[src/rtl/hazard_scoreboard_pkg.sv]
// Shared decode constants and instruction classes for the ID-stage hazard scoreboard.
package hazard_scoreboard_pkg;

  localparam logic [5:0] OP_SPECIAL = 6'h00;
  localparam logic [5:0] OP_BEQ     = 6'h04;
  localparam logic [5:0] OP_BNE     = 6'h05;
  localparam logic [5:0] OP_LW      = 6'h23;

  localparam logic [5:0] FN_JR      = 6'h08;
  localparam logic [5:0] FN_MFHI    = 6'h10;
  localparam logic [5:0] FN_MFLO    = 6'h12;
  localparam logic [5:0] FN_MULT    = 6'h18;
  localparam logic [5:0] FN_MULTU   = 6'h19;
  localparam logic [5:0] FN_DIV     = 6'h1a;
  localparam logic [5:0] FN_DIVU    = 6'h1b;

  // EARLY consumers resolve in ID and therefore cannot use EX/MEM forwarding.
  typedef enum logic [2:0] {
    CLS_ALU,
    CLS_EARLY,
    CLS_LOAD,
    CLS_MDU,
    CLS_HILO_RD
  } instr_class_e;

  typedef enum logic [1:0] {
    CAUSE_NONE = 2'd0,
    CAUSE_RAW  = 2'd1,
    CAUSE_MDU  = 2'd2,
    CAUSE_HILO = 2'd3
  } hazard_cause_e;

  // Maps an opcode/funct pair onto the scoreboard's instruction class.
  function automatic instr_class_e decode_class(input logic [5:0] opcode,
                                                input logic [5:0] funct);
    instr_class_e cls;
    cls = CLS_ALU;
    case (opcode)
      OP_BEQ, OP_BNE: cls = CLS_EARLY;
      OP_LW:          cls = CLS_LOAD;
      OP_SPECIAL: begin
        case (funct)
          FN_JR:                              cls = CLS_EARLY;
          FN_MULT, FN_MULTU, FN_DIV, FN_DIVU: cls = CLS_MDU;
          FN_MFHI, FN_MFLO:                   cls = CLS_HILO_RD;
          default:                            cls = CLS_ALU;
        endcase
      end
      default: cls = CLS_ALU;
    endcase
    return cls;
  endfunction

endpackage

[src/rtl/hazard_scoreboard_entry.sv]
// One countdown cell of the scoreboard: counts down to zero, reloads on issue
// keeping the later of the pending and new completion, and holds while frozen.
module hazard_sb_entry #(
  parameter int CNT_W = 3
) (
  input  logic             clk_i,
  input  logic             rst_i,
  input  logic             freeze_i,
  input  logic             load_i,
  input  logic [CNT_W-1:0] load_val_i,
  output logic [CNT_W-1:0] cnt_o
);

  logic [CNT_W-1:0] cnt_q;
  logic [CNT_W-1:0] cnt_d;
  logic [CNT_W-1:0] dec;

  assign dec   = (cnt_q == '0) ? '0 : cnt_q - CNT_W'(1);
  assign cnt_o = cnt_q;

  // Next count: hold when frozen, otherwise the larger of the decremented value and a new load.
  always_comb begin
    cnt_d = cnt_q;
    if (!freeze_i) begin
      cnt_d = dec;
      if (load_i && (load_val_i > dec)) begin
        cnt_d = load_val_i;
      end
    end
  end

  // Countdown register; reset discards any pending producer.
  always_ff @(posedge clk_i or posedge rst_i) begin
    if (rst_i) begin
      cnt_q <= '0;
    end else begin
      cnt_q <= cnt_d;
    end
  end

endmodule

[src/rtl/hazard_scoreboard.sv]
// ID-stage interlock: per-register countdown scoreboard (GPR 1..31 plus HILO)
// deciding stalls, bubble insertion and a saturating stall-cycle counter.
module hazard_scoreboard
  import hazard_scoreboard_pkg::*;
#(
  parameter int FWD_EN  = 1,
  parameter int MDU_LAT = 4,
  parameter int WB_DIST = 3,
  parameter int CNT_W   = 3,
  parameter int PERF_W  = 32
) (
  input  logic              clk,
  input  logic              rst,
  input  logic              id_valid,
  input  logic [5:0]        id_opcode,
  input  logic [5:0]        id_funct,
  input  logic [4:0]        id_rs,
  input  logic [4:0]        id_rt,
  input  logic              id_rs_is_source,
  input  logic              id_rt_is_source,
  input  logic              id_reg_write,
  input  logic [4:0]        id_dst_reg,
  input  logic              id_flush,
  input  logic              pipe_freeze,
  output logic              pc_write,
  output logic              if_id_write_en,
  output logic              id_ex_bubble,
  output logic              hazard_detected,
  output logic [1:0]        hazard_cause,
  output logic [PERF_W-1:0] stall_cycles
);

  // Without forwarding every producer simply waits for write-back.
  localparam logic [CNT_W-1:0] LAT_ALU  = (FWD_EN != 0) ? CNT_W'(1) : CNT_W'(WB_DIST);
  localparam logic [CNT_W-1:0] LAT_LOAD = (FWD_EN != 0) ? CNT_W'(2) : CNT_W'(WB_DIST);
  localparam logic [CNT_W-1:0] LAT_MDU  = (FWD_EN != 0) ? CNT_W'(MDU_LAT + 1) : CNT_W'(WB_DIST);

  instr_class_e     id_class;
  logic             is_early;
  logic             is_load;
  logic             is_mdu;
  logic             is_hilo_rd;
  logic             strict_src;

  logic [CNT_W-1:0] gpr_cnt [32];
  logic [CNT_W-1:0] hilo_cnt;
  logic [CNT_W-1:0] rs_cnt;
  logic [CNT_W-1:0] rt_cnt;

  logic             rs_block;
  logic             rt_block;
  logic             raw_data;
  logic             hilo_busy;
  logic             raw_hilo;
  logic             mdu_busy;
  logic             in_play;
  logic             stall;
  logic             issue;
  logic             gpr_load;
  logic             hilo_load;
  logic [CNT_W-1:0] gpr_lat;
  hazard_cause_e    cause;

  logic [PERF_W-1:0] stall_cycles_q;
  logic [PERF_W-1:0] stall_cycles_d;

  assign id_class   = decode_class(id_opcode, id_funct);
  assign is_early   = (id_class == CLS_EARLY);
  assign is_load    = (id_class == CLS_LOAD);
  assign is_mdu     = (id_class == CLS_MDU);
  assign is_hilo_rd = (id_class == CLS_HILO_RD);

  // Branch/JR operands are needed in ID, so they must wait for a zero count.
  assign strict_src = is_early || (FWD_EN == 0);

  assign rs_cnt = gpr_cnt[id_rs];
  assign rt_cnt = gpr_cnt[id_rt];

  assign rs_block = id_rs_is_source && (id_rs != 5'd0) &&
                    (strict_src ? (rs_cnt != '0) : (rs_cnt > CNT_W'(1)));
  assign rt_block = id_rt_is_source && (id_rt != 5'd0) &&
                    (strict_src ? (rt_cnt != '0) : (rt_cnt > CNT_W'(1)));

  assign raw_data  = rs_block || rt_block;
  assign hilo_busy = (hilo_cnt > CNT_W'(1));
  assign raw_hilo  = is_hilo_rd && hilo_busy;
  assign mdu_busy  = is_mdu && hilo_busy;

  assign in_play = id_valid && !id_flush;
  assign stall   = in_play && (raw_data || raw_hilo || mdu_busy);

  assign issue     = in_play && !stall && !pipe_freeze && (id_reg_write || is_mdu);
  assign gpr_load  = issue && id_reg_write && (id_dst_reg != 5'd0);
  assign hilo_load = issue && is_mdu;
  assign gpr_lat   = is_load ? LAT_LOAD : LAT_ALU;

  // Stall reason, prioritised data RAW, then HILO RAW, then MDU occupancy.
  always_comb begin
    cause = CAUSE_NONE;
    if (stall) begin
      if (raw_data) begin
        cause = CAUSE_RAW;
      end else if (raw_hilo) begin
        cause = CAUSE_HILO;
      end else begin
        cause = CAUSE_MDU;
      end
    end
  end

  assign pc_write        = !stall && !pipe_freeze;
  assign if_id_write_en  = !stall && !pipe_freeze;
  assign id_ex_bubble    = stall && !pipe_freeze;
  assign hazard_detected = stall;
  assign hazard_cause    = cause;
  assign stall_cycles    = stall_cycles_q;

  // Register 0 is hard-wired, so its entry is permanently idle.
  assign gpr_cnt[0] = '0;

  genvar g;
  for (g = 1; g < 32; g++) begin : g_gpr
    hazard_sb_entry #(
      .CNT_W(CNT_W)
    ) u_entry (
      .clk_i     (clk),
      .rst_i     (rst),
      .freeze_i  (pipe_freeze),
      .load_i    (gpr_load && (id_dst_reg == 5'(g))),
      .load_val_i(gpr_lat),
      .cnt_o     (gpr_cnt[g])
    );
  end

  hazard_sb_entry #(
    .CNT_W(CNT_W)
  ) u_hilo (
    .clk_i     (clk),
    .rst_i     (rst),
    .freeze_i  (pipe_freeze),
    .load_i    (hilo_load),
    .load_val_i(LAT_MDU),
    .cnt_o     (hilo_cnt)
  );

  // Next stall count: advance on each bubble, sticking at all-ones.
  always_comb begin
    stall_cycles_d = stall_cycles_q;
    if (id_ex_bubble && (stall_cycles_q != '1)) begin
      stall_cycles_d = stall_cycles_q + PERF_W'(1);
    end
  end

  // Stall-cycle performance counter.
  always_ff @(posedge clk or posedge rst) begin
    if (rst) begin
      stall_cycles_q <= '0;
    end else begin
      stall_cycles_q <= stall_cycles_d;
    end
  end

endmodule

[config.mk]
export PLATFORM = asap7
export DESIGN_NAME = hazard_scoreboard
export DESIGN_NICKNAME = d
export VERILOG_FILES = /design/src/rtl/hazard_scoreboard_pkg.sv /design/src/rtl/hazard_scoreboard_entry.sv /design/src/rtl/hazard_scoreboard.sv
export SDC_FILE = /design/constraint.sdc
export NUM_CORES = 1
export LEC_CHECK = 0
export BUFFER_PORTS_ARGS = -buffer_cell BUFx2_ASAP7_75t_R
export CAP_MARGIN = 20
export CORE_MARGIN = 2
export CORE_UTILIZATION = 40
export CORNER = TC
export CTS_CLUSTER_DIAMETER = 25
export DETAILED_ROUTE_END_ITERATION = 6
export HOLD_SLACK_MARGIN = 6.0
export PLACE_DENSITY_LB_ADDON = 0.12
export SLEW_MARGIN = 0
export SYNTH_ARGS = -nofsm -noshare
export SYNTH_HDL_FRONTEND = slang
export SYNTH_HIERARCHICAL = 1
export SYNTH_MINIMUM_KEEP_SIZE = 0
export SYNTH_SLANG_ARGS = --single-unit
[constraint.sdc]
# times in ps, capacitances in fF
create_clock -name clk -period 3380 [get_ports clk]
set_input_delay 676 -clock clk [delete_from_list [all_inputs] [get_ports clk]]
set_output_delay 676 -clock clk [all_outputs]
set_load 1 [all_outputs]
[asap7_excerpts/config.mk]
# Excerpt of asap7/config.mk
# The design's config.mk overrides what is set with ?=.
export DONT_USE_CELLS          = *x1p*_ASAP7* *xp*_ASAP7*
export DONT_USE_CELLS          += SDF* ICG*
export PLACE_DENSITY ?= 0.60
export MIN_ROUTING_LAYER       ?= M2
export MIN_CLK_ROUTING_LAYER   ?= M4
export MAX_ROUTING_LAYER       ?= M7
[asap7_excerpts/tech.lef]
# Excerpt of asap7/lef/asap7_tech_1x_201209.lef
LAYER M1
  TYPE ROUTING ;
  DIRECTION VERTICAL ;
  PITCH 0.036 ;
  WIDTH 0.018 ;
END M1
LAYER M2
  TYPE ROUTING ;
  DIRECTION HORIZONTAL ;
  WIDTH 0.018 ;
  PITCH 0.045 0.036 ;
END M2
LAYER M3
  TYPE ROUTING ;
  DIRECTION VERTICAL ;
  PITCH 0.036 ;
  WIDTH 0.018 ;
END M3
LAYER M4
  TYPE ROUTING ;
  DIRECTION HORIZONTAL ;
  PITCH 0.048 ;
  WIDTH 0.024 ;
END M4
LAYER M5
  TYPE ROUTING ;
  DIRECTION VERTICAL ;
  PITCH 0.048 ;
  WIDTH 0.024 ;
END M5
LAYER M6
  TYPE ROUTING ;
  DIRECTION HORIZONTAL ;
  PITCH 0.064 ;
  WIDTH 0.032 ;
END M6
LAYER M7
  TYPE ROUTING ;
  DIRECTION VERTICAL ;
  PITCH 0.064 ;
  WIDTH 0.032 ;
  TYPE ROUTING ;
  DIRECTION VERTICAL ;
END M7
# Excerpt of asap7/lef/asap7sc7p5t_28_R_1x_220121a.lef
SITE asap7sc7p5t
  CLASS CORE ;
  SIZE 0.054 BY 0.270 ;
END asap7sc7p5t
[asap7_excerpts/setRC.tcl]
# Excerpt of asap7/setRC.tcl
# kohm/um and fF/um, for estimates until the routed wires are extracted.
set_layer_rc -layer M2 -resistance 4.62311E-02 -capacitance 1.84542E-01
set_layer_rc -layer M3 -resistance 3.63251E-02 -capacitance 1.53955E-01
set_layer_rc -layer M4 -resistance 2.03083E-02 -capacitance 1.89434E-01
set_layer_rc -layer M5 -resistance 1.93005E-02 -capacitance 1.71593E-01
set_layer_rc -layer M6 -resistance 1.18619E-02 -capacitance 1.76146E-01
set_layer_rc -layer M7 -resistance 1.25311E-02 -capacitance 1.47030E-01
set_wire_rc -signal -resistance 3.23151E-02 -capacitance 1.73323E-01
set_wire_rc -clock -resistance 5.13971E-02 -capacitance 1.44549E-01
[asap7_excerpts/cells.lib]
/* Parts of the Liberty data used for synthesis and timing (excerpt, values as in the source).
   Cells: for some kinds of gate, the type with the most instances after synthesis. It also covers
   part of the worst setup path after layout. Some of that path's arcs have their delay table, with
   only the index points near the path's slews and loads. Of an arc's conditions, only those that
   set its delay on the path are kept. Further tables are examples, with their first few index
   points only. Units and nominal conditions, the same in each file, are given once. Everything else
   is left out. */
/* asap7/lib/NLDM/asap7sc7p5t_AO_RVT_TT_nldm_211120.lib.gz */
library (asap7sc7p5t_AO_RVT_TT_nldm_211120) {
  delay_model : table_lookup;
  capacitive_load_unit (1,ff);
  leakage_power_unit : "1pW";
  time_unit : "1ps";
  voltage_unit : "1V";
  input_threshold_pct_fall : 50;
  input_threshold_pct_rise : 50;
  nom_temperature : 25;
  nom_voltage : 0.7;
  output_threshold_pct_fall : 50;
  output_threshold_pct_rise : 50;
  slew_lower_threshold_pct_fall : 10;
  slew_lower_threshold_pct_rise : 10;
  slew_upper_threshold_pct_fall : 90;
  slew_upper_threshold_pct_rise : 90;
  operating_conditions (PVT_0P7V_25C) {
    process : 1;
    temperature : 25;
    voltage : 0.7;
  }
  lu_table_template (delay_template_7x7_x1) {
    variable_1 : input_net_transition;
    variable_2 : total_output_net_capacitance;
  }
  cell (AO211x2_ASAP7_75t_R) {
    area : 0.23328;
    pin (Y) {
      direction : output;
      function : "(A1 * A2) + (B) + (C)";
      timing () {
        related_pin : "C";
        timing_sense : positive_unate;
        timing_type : combinational;
        when : "(A1 * !A2 * !B)";
        cell_rise (delay_template_7x7_x1) {
          index_1 ("10, 20");
          index_2 ("1.44, 2.88");
          values ( \
            "22.8735, 26.5072", \
            "26.2996, 29.9172" \
          );
        }
      }
    }
    pin (A1) {
      direction : input;
      capacitance : 0.904652;
    }
    pin (A2) {
      direction : input;
      capacitance : 0.85239;
    }
    pin (B) {
      direction : input;
      capacitance : 0.820134;
    }
    pin (C) {
      direction : input;
      capacitance : 0.859869;
    }
  }
}
/* asap7/lib/NLDM/asap7sc7p5t_INVBUF_RVT_TT_nldm_220122.lib.gz */
library (asap7sc7p5t_INVBUF_RVT_TT_nldm_211120) {
  lu_table_template (delay_template_7x7_x1) {
    variable_1 : input_net_transition;
    variable_2 : total_output_net_capacitance;
  }
  cell (BUFx2_ASAP7_75t_R) {
    area : 0.0729;
    pin (Y) {
      direction : output;
      function : "A";
      timing () {
        related_pin : "A";
        timing_sense : positive_unate;
        timing_type : combinational;
        cell_rise (delay_template_7x7_x1) {
          index_1 ("5, 10, 20, 40, 80, 160");
          index_2 ("1.44, 2.88, 5.76, 11.52, 23.04, 46.08, 92.16");
          values ( \
            "17.1391, 20.4947, 26.5415, 38.1179, 60.9729, 106.576, 197.685", \
            "18.9382, 22.2233, 28.3809, 39.8884, 62.7182, 108.327, 199.436", \
            "22.2077, 25.515, 31.5351, 43.0399, 65.9169, 111.526, 202.637", \
            "27.6291, 31.04, 37.1229, 48.6769, 71.4952, 117.088, 208.215", \
            "34.9755, 38.488, 44.615, 56.2311, 79.1033, 124.755, 215.846", \
            "44.65, 48.4698, 54.6971, 66.3408, 89.2373, 135.164, 226.117" \
          );
        }
      }
    }
    pin (A) {
      direction : input;
      capacitance : 0.534279;
    }
  }
  cell (INVx1_ASAP7_75t_R) {
    area : 0.04374;
    leakage_power () {
      value : 51.1588;
    }
    pin (Y) {
      direction : output;
      function : "!A";
    }
    pin (A) {
      direction : input;
      capacitance : 0.619928;
    }
  }
}
/* asap7/lib/NLDM/asap7sc7p5t_OA_RVT_TT_nldm_211120.lib.gz */
library (asap7sc7p5t_OA_RVT_TT_nldm_211120) {
  lu_table_template (delay_template_7x7_x1) {
    variable_1 : input_net_transition;
    variable_2 : total_output_net_capacitance;
  }
  cell (OA211x2_ASAP7_75t_R) {
    area : 0.11664;
    leakage_power () {
      value : 158.446;
    }
    pin (Y) {
      direction : output;
      function : "(A1 * B * C) + (A2 * B * C)";
      timing () {
        related_pin : "C";
        timing_sense : positive_unate;
        timing_type : combinational;
        when : "(A1 * A2 * B)";
        cell_fall (delay_template_7x7_x1) {
          index_1 ("80, 160");
          index_2 ("1.44, 2.88");
          values ( \
            "64.0913, 68.2256", \
            "86.499, 91.0953" \
          );
        }
      }
    }
    pin (A1) {
      direction : input;
      capacitance : 0.488092;
    }
    pin (A2) {
      direction : input;
      capacitance : 0.516908;
    }
    pin (B) {
      direction : input;
      capacitance : 0.393812;
    }
    pin (C) {
      direction : input;
      capacitance : 0.404454;
    }
  }
}
/* asap7/lib/NLDM/asap7sc7p5t_SEQ_RVT_TT_nldm_220123.lib */
library (asap7sc7p5t_SEQ_RVT_TT_nldm_220123) {
  power_lut_template (passive_power_template_7x1) {
    variable_1 : input_transition_time;
  }
  cell (DFFASRHQNx1_ASAP7_75t_R) {
    area : 0.37908;
    leakage_power () {
      value : 288.555;
    }
    pin (QN) {
      direction : output;
      function : "IQN";
    }
    pin (CLK) {
      direction : input;
      capacitance : 0.462899;
      internal_power () {
        when : "(!D * !RESETN * !SETN * !QN)";
        rise_power (passive_power_template_7x1) {
          index_1 ("5, 10, 20");
          values ( \
            "0.267014, 0.264108, 0.259228" \
          );
        }
      }
    }
    pin (D) {
      direction : input;
      capacitance : 0.561679;
    }
    pin (RESETN) {
      direction : input;
      capacitance : 0.73979;
    }
    pin (SETN) {
      direction : input;
      capacitance : 1.07945;
    }
    ff (IQN,IQNN) {
      clear : "!SETN";
      clocked_on : "CLK";
      next_state : "!D";
      preset : "!RESETN";
    }
  }
}
/* asap7/lib/NLDM/asap7sc7p5t_SIMPLE_RVT_TT_nldm_211120.lib.gz */
library (asap7sc7p5t_SIMPLE_RVT_TT_nldm_211120) {
  lu_table_template (delay_template_7x7_x1) {
    variable_1 : input_net_transition;
    variable_2 : total_output_net_capacitance;
  }
  cell (AND3x2_ASAP7_75t_R) {
    area : 0.10206;
    pin (Y) {
      direction : output;
      function : "(A * B * C)";
      timing () {
        related_pin : "A";
        timing_sense : positive_unate;
        timing_type : combinational;
        cell_rise (delay_template_7x7_x1) {
          index_1 ("10, 20, 40");
          index_2 ("1.44, 2.88");
          values ( \
            "28.2226, 32.5626", \
            "31.0709, 35.2807", \
            "36.7671, 40.9843" \
          );
        }
      }
    }
    pin (A) {
      direction : input;
      capacitance : 0.590458;
    }
    pin (B) {
      direction : input;
      capacitance : 0.550805;
    }
    pin (C) {
      direction : input;
      capacitance : 0.584114;
    }
  }
  cell (OR3x1_ASAP7_75t_R) {
    area : 0.08748;
    leakage_power () {
      value : 98.7865;
    }
    pin (Y) {
      direction : output;
      function : "(A) + (B) + (C)";
    }
    pin (A) {
      direction : input;
      capacitance : 0.591509;
    }
    pin (B) {
      direction : input;
      capacitance : 0.553062;
    }
    pin (C) {
      direction : input;
      capacitance : 0.553348;
    }
  }
}
Yosys cells after proc, flatten, opt, wreduce, memory -nomap -nowiden
Index checks and enable logic that the tools add are counted.
W data, S select, Z words.

word-level totals
  flip-flop bits (word level) = 128
  word-level logic and storage cells = 357

operators by class
  $add $sub $neg = 33
  order comparisons = 37
  eq/ne operators = 46
  mux-type cells = 78
  bitwise gates (word level) = 2
  reduce and logical (&&, ||, !) cells = 128

operator list
  operator                 count
  $mux W3                  68
  $logic_not A3 Y1         32
  $sub A3 B1 Y3 const B    32
  $gt A2 B3 Y1             31
  $eq A5 B5 Y1 const B     16
  $logic_and A1 B1 Y1      80
  $eq A5 B4 Y1 const B     8
  $eq A6 B5 Y1 const B     6
  $add A32 B1 Y32 const B  1
  $ne A32 B32 Y1 const B   1
  $bmux W3 S5              2
  $eq A5 B3 Y1 const B     4
  $pmux W3 S3              2
  $reduce_bool A5 Y1       3
  $eq A6 B3 Y1 const B     2
  $ge A6 B6 Y1 const B     2
  $not A5 Y6               2
  $eq A5 B2 Y1 const B     2
  $gt A3 B1 Y1 const B     3
  $eq A3 B2 Y1 const B     2
  $eq A6 B4 Y1 const B     1
  $eq A6 B6 Y1 const B     1
  $logic_not A6 Y1         1
  $mux W2                  3
  10 further kinds         19

Logic depth before layout (Yosys ltp)
  depth after elaboration = 20
  mapped depth = 16
  depth with buffers taken out = 13

Hierarchy
The synthesis kept the hierarchy.

modules (own cells, without submodules)
  module             instances  cells an instance  area each (µm²)
  hazard_sb_entry    32         26                 3.368
  hazard_scoreboard  1          503                58.932

Least setup slack after synthesis
No wires, ideal clock.

  kind = input port to output port
  start = input port id_rt[1]
  end = output port pc_write
  arrival = 1000.7 ps
  slack = 1703.3 ps
  stages on the path = 13
  path buffers = 5
  path through = BUFx6f BUFx6f OR3x1 OA211x2 OA211x2 AOI211x1 AND4x1 AO211x2 AND3x2 OA211x2 BUFx6f BUFx12f BUFx2

on the way
  longest elaborated chain between the ends = 13
  elaborated cells on any way between the ends = 16

RTL lines
  element                                             line                     RTL
  start: declaration                                  hazard_scoreboard.sv:18  input logic [4:0] id_rt,
  $not A5 Y6 (not written as such)                    hazard_scoreboard.sv:77  assign rt_cnt = gpr_cnt[id_rt];
  $bmux W3 S5                                         hazard_scoreboard.sv:77
  $mux W3 (not written as such) (2 in a row)          hazard_scoreboard.sv:77
  $gt A3 B1 Y1 or $reduce_bool A3 Y1 (tied branches)  hazard_scoreboard.sv:82  (strict_src ? (rt_cnt != '0) : (rt_cnt > CNT_W'(1)));
  $mux W1                                             hazard_scoreboard.sv:82
  $logic_and A1 B1 Y1 (*)                             hazard_scoreboard.sv:81  assign rt_block = id_rt_is_source && (id_rt != 5'd0) &&
  $logic_or A1 B1 Y1 (*)                              hazard_scoreboard.sv:84  assign raw_data = rs_block || rt_block;
  $logic_or A1 B1 Y1 (*) (2 in a row)                 hazard_scoreboard.sv:90  assign stall = in_play && (raw_data || raw_hilo || mdu_busy);
  $logic_and A1 B1 Y1 (*)                             hazard_scoreboard.sv:90
  $logic_not A1 Y1 (*)                                n/a
  $logic_and A1 B1 Y1 (*)                             n/a
  end: declaration                                    hazard_scoreboard.sv:25  output logic pc_write,

Every way passes the cells marked *; elsewhere a longest branch is shown, timed or not. The select of a mux whose other input is x is not followed.

Final worst setup path
  start = input port id_rs[1]
  end = output port pc_write

on the way
  longest elaborated chain between the ends = 13
  elaborated cells on any way between the ends = 16

RTL lines
  element                                             line                      RTL
  start: declaration                                  hazard_scoreboard.sv:17   input logic [4:0] id_rs,
  $not A5 Y6 (not written as such)                    hazard_scoreboard.sv:76   assign rs_cnt = gpr_cnt[id_rs];
  $bmux W3 S5                                         hazard_scoreboard.sv:76
  $mux W3 (not written as such) (2 in a row)          hazard_scoreboard.sv:76
  $gt A3 B1 Y1 or $reduce_bool A3 Y1 (tied branches)  hazard_scoreboard.sv:80   (strict_src ? (rs_cnt != '0) : (rs_cnt > CNT_W'(1)));
  $mux W1                                             hazard_scoreboard.sv:80
  $logic_and A1 B1 Y1 (*)                             hazard_scoreboard.sv:79   assign rs_block = id_rs_is_source && (id_rs != 5'd0) &&
  $logic_or A1 B1 Y1 (*)                              hazard_scoreboard.sv:84
  $logic_or A1 B1 Y1 (*) (2 in a row)                 hazard_scoreboard.sv:90
  $logic_and A1 B1 Y1 (*)                             hazard_scoreboard.sv:90
  $logic_not A1 Y1 (*)                                hazard_scoreboard.sv:111  assign pc_write = !stall && !pipe_freeze;
  $logic_and A1 B1 Y1 (*)                             hazard_scoreboard.sv:111

Marked as above.

The excerpt's cells in the synthesized netlist
cells by type
  cell type         count  area of all instances (µm²)
  INVx1             262    11.460
  OR3x1             151    13.209
  DFFASRHQNx1       128    48.522
  OA211x2           83     9.681
  BUFx2             22     1.604
  AO211x2           4      0.933
  AND3x2            1      0.102
  other types (35)  684    81.196
  total             1335   166.708

Cell delays on the worst setup path of the routed design
Extracted parasitics: loads include the wires, and delays are computed at the effective capacitance, not at the whole load.

start of the path
  kind = input port to output port
  input arrival = 676.0 ps

arc by arc
  cell type  pins     edge in and out  input wire delay (ps)  input slew (ps)  load capacitance (fF)  cell delay (ps)  output arrival (ps)
  BUFx2      A to Y   rise to rise     0.1                    0.3              35.73                  75.0             751.1
  INVx1      A to Y   rise to fall     12.9                   180.5            6.66                   70.9             834.8
  OA211x2    C to Y   fall to fall     0.9                    86.2             0.58                   63.3             899.0
  OA33x2     A2 to Y  fall to fall     0.0                    14.2             1.43                   42.4             941.5
  AOI22x1    A2 to Y  fall to rise     0.1                    16.7             0.45                   13.8             955.4
  OA211x2    B to Y   rise to rise     0.0                    21.2             1.20                   30.1             985.5
  AO211x2    C to Y   rise to rise     0.2                    13.1             2.70                   27.0             1012.7
  AND3x2     A to Y   rise to rise     0.3                    18.9             1.68                   31.4             1044.4
  OA211x2    A2 to Y  rise to rise     0.1                    15.7             26.73                  73.1             1117.6
  BUFx2      A to Y   rise to rise     19.8                   146.8            1.32                   42.7             1180.1

end of the path
  arrival = 1180.3 ps
  data required time = 2704.0 ps
  slack = 1523.7 ps

==> results.txt <==
Top cells by area, synth -> DFFASRHQNx1 29%, OR3x1 7.9%, INVx1 6.9%
DR iter-0 viols -> 474
Top Ports -> 73
Setup Skew -> 12.1 ps
Clock latency on the worst-skew pair -> 98 ps
Fill cells -> 2,193
Synthesized area -> 167 sq um
# H-tree levels -> 4
CTS Buf Count -> 17
Yosys top cell by area -> DFFASRHQNx1
Crit end category -> primary output
Vias in the first global route -> 12,100
Worst Setup Start Kind -> input pin
Dominant synthesized flop cell -> DFFASRHQNx1
Ratio of cells with drive above 1 in the final layout -> 0.249
Row cnt -> 75
Core box area -> 412 sq um
Max clock buf depth -> 2
WL M3 -> 2060 um
Relative slew margins -> 0.343
Initial Utilization -> 0.404
Top Layer Used -> M6
Largest net degree at the start of global routing -> 82
Antenna cells -> 0
Sequential share of the synthesized area -> 0.291
Routed M2 length -> 1640 um
Setup CP Type -> input pin to primary output
Post-route ant nets -> 0
Fin area -> 190 sq um
CTS Hold Buffers Added -> 0
Syn Area/Cell -> 0.125 sq um
Cell Count, Final, Fillers Out -> 1,791
Worst endpoint data arrival time -> 1180 ps
Crit path required time -> 2704 ps
Clock sinks -> 128
Area after DPL -> 184 sq um
Top cells by count, synth -> 262 x INVx1, 151 x OR3x1, 128 x DFFASRHQNx1
Worst-Margin Slew -> 210 ps
Synth Register Bits -> 128
CTS tree -> built
Hold/Removal Path Class -> flip-flop to flip-flop
Cell variety after synth -> 42
Overflow after GRT -> 0
Die area -> 596 sq um
M4 wire len -> 327 um
Multi-input logic area -> 102 sq um
RePlAce Congestion -> 0.594
Fmax -> 539 MHz
VDD IR max -> 0.349 mV
Final nets -> 1,663
DRC violations left -> 0
Worst-path fanout max -> 43
Drt total wl -> 4150 um
WL/cell -> 2.32 um
First drt pass iteration count -> 4
Die Y -> 24.4 um
Minimum clock period -> 1856 ps
Layout area overhead -> 13.9%
Via/cell ratio -> 7.70
Die width -> 24.4 um
Via count -> 13,800
Sequential cell area -> 48.5 sq um
Leak pwr -> 130 nW
Post-synth top area share -> 0.291
PD cells -> 637 nW/um^2
Mapped Cells -> 1,335
Outcome -> complete, no violations
Final setup TNS -> 0 ps
Global-route wire length before repair -> 6390 um
Global Route Usage Sum -> 0.0833
Final slew viol count -> 0
Clock Pin Slew Worst Setup and Hold Paths -> 16 ps
Final hold vios -> 0
# Max-Cap Violations -> 0
YS warnings -> 64
Clock root buffer -> BUFx4
Top-count cell post-synth -> INVx1
Setup Buffers After CTS -> 0
RSZ-0062 raised after global routing -> no
Core Util, Final -> 0.460
HPWL after detailed placement -> 3060 um
Dpl cells -> 1,759
CTS resizes -> 0
Final setup violating endpoints -> 0
Asr flop ratio synth -> 1.00
Period utilisation layout -> 0.549
IO buf count -> 72
==> cell families after synthesis <==
kind of cell,after synthesis,share of synthesized area
compound gates,326,0.271
flops,128,0.291
simple gates,517,0.309
xor+xnor,30,0.0295
other cells,34,0.00892
buf+inv,300,0.0899
==> through the flow <==
stage / power (mW) / hold WS (ps) / setup slack, ps
after global routing: 0.125 / 65.4 / 1519
after global placement: 0.0730 / 63.7 / 1552
after floorplan: 0.0663 / 60.5 / 1703
after detailed placement: 0.0730 / 64.0 / 1543
final: 0.121 / 62.7 / 1524
after CTS: 0.121 / 63.6 / 1543
==> report_power, final <==
part	internal (mW)	switching, mW
Clock	0.0255	0.0227
Sequential	0.0351	0.00457
Combinational	0.0136	0.0192
Total	0.0742	0.0465
==> worst max-delay path: stages <==
cell and delay (ps):
BUFx2 75, INVx1 71, OA211x2 63, OA33x2 42
AOI22x1 14, OA211x2 30, AO211x2 27, AND3x2 31
OA211x2 73, BUFx2 43
==> registers in the layout, indices dropped and copies added, names as in the netlist <==
| signal | cells |
|---|---|
| u_hilo/cnt_o | 3 |
| g_gpr.u_entry/cnt_o | 93 |
| stall_cycles | 32 |
==> area by class of cell <==
type                       count  share of cell area
timing repair buffer          80              0.0318
sequential                   128               0.256
clock buffer                  19              0.0197
inverter                     264              0.0611
multi-input combinational    873               0.536
clock inverter                13              0.0119
tie                          264              0.0608
tap                          150              0.0230
==> worst paths after layout <==
path	from	endpoint	slack, ps	cells past startpoint
max reg2reg	g_gpr[30].u_entry/cnt_o[1]$_DFFE_PP0N_	g_gpr[21].u_entry/cnt_o[1]$_DFFE_PP0N_	2790	13
min	stall_cycles[31]$_DFFE_PP0P_	stall_cycles[31]$_DFFE_PP0P_	63	1
min in group asynchronous	rst	g_gpr[23].u_entry/cnt_o[2]$_DFFE_PP0N_	646	2
max	id_rs[1]	pc_write	1524	10
min reg2reg	stall_cycles[31]$_DFFE_PP0P_	stall_cycles[31]$_DFFE_PP0P_	63	1
max in group asynchronous	rst	stall_cycles[3]$_DFFE_PP0P_	2642	3
==> cells in the final DEF, fill, tap and decap left out, types with 17 or more instances in the layout <==
| cell type | netlist | layout |
|---|---|---|
| INVx1 | 262 | 261 |
| OR3x1 | 151 | 151 |
| TIEHIx1 | 33 | 136 |
| TIELOx1 | 1 | 128 |
| DFFASRHQNx1 | 128 | 128 |
| OA211x2 | 83 | 83 |
| BUFx2 | 22 | 71 |
| AND5x1 | 65 | 65 |
| OR2x2 | 60 | 60 |
| AND3x1 | 48 | 48 |
| AO21x1 | 46 | 46 |
| AND2x2 | 45 | 45 |
| AOI211x1 | 37 | 37 |
| AO32x1 | 35 | 35 |
| NAND3x1 | 34 | 34 |
| AOI221x1 | 33 | 33 |
| AO221x1 | 33 | 33 |
| AO221x2 | 32 | 32 |
| AND4x2 | 29 | 29 |
| OR4x1 | 28 | 28 |
| NAND2x1 | 24 | 24 |
| XNOR2x2 | 23 | 23 |
| BUFx10 | 0 | 17 |
==> metal layers <==
| metal | vias up | GRT usage |
|---|---|---|
| M3 | 686 | 0.165 |
| M2 | 7720 | 0.195 |
| M5 | 4 | 0.0216 |
| M7 | - | 0 |
| M1 | 5308 | - |
| M6 | 0 | 0.000308 |
| M4 | 78 | 0.0240 |
Note: power is estimated with default switching activity, not from simulation.
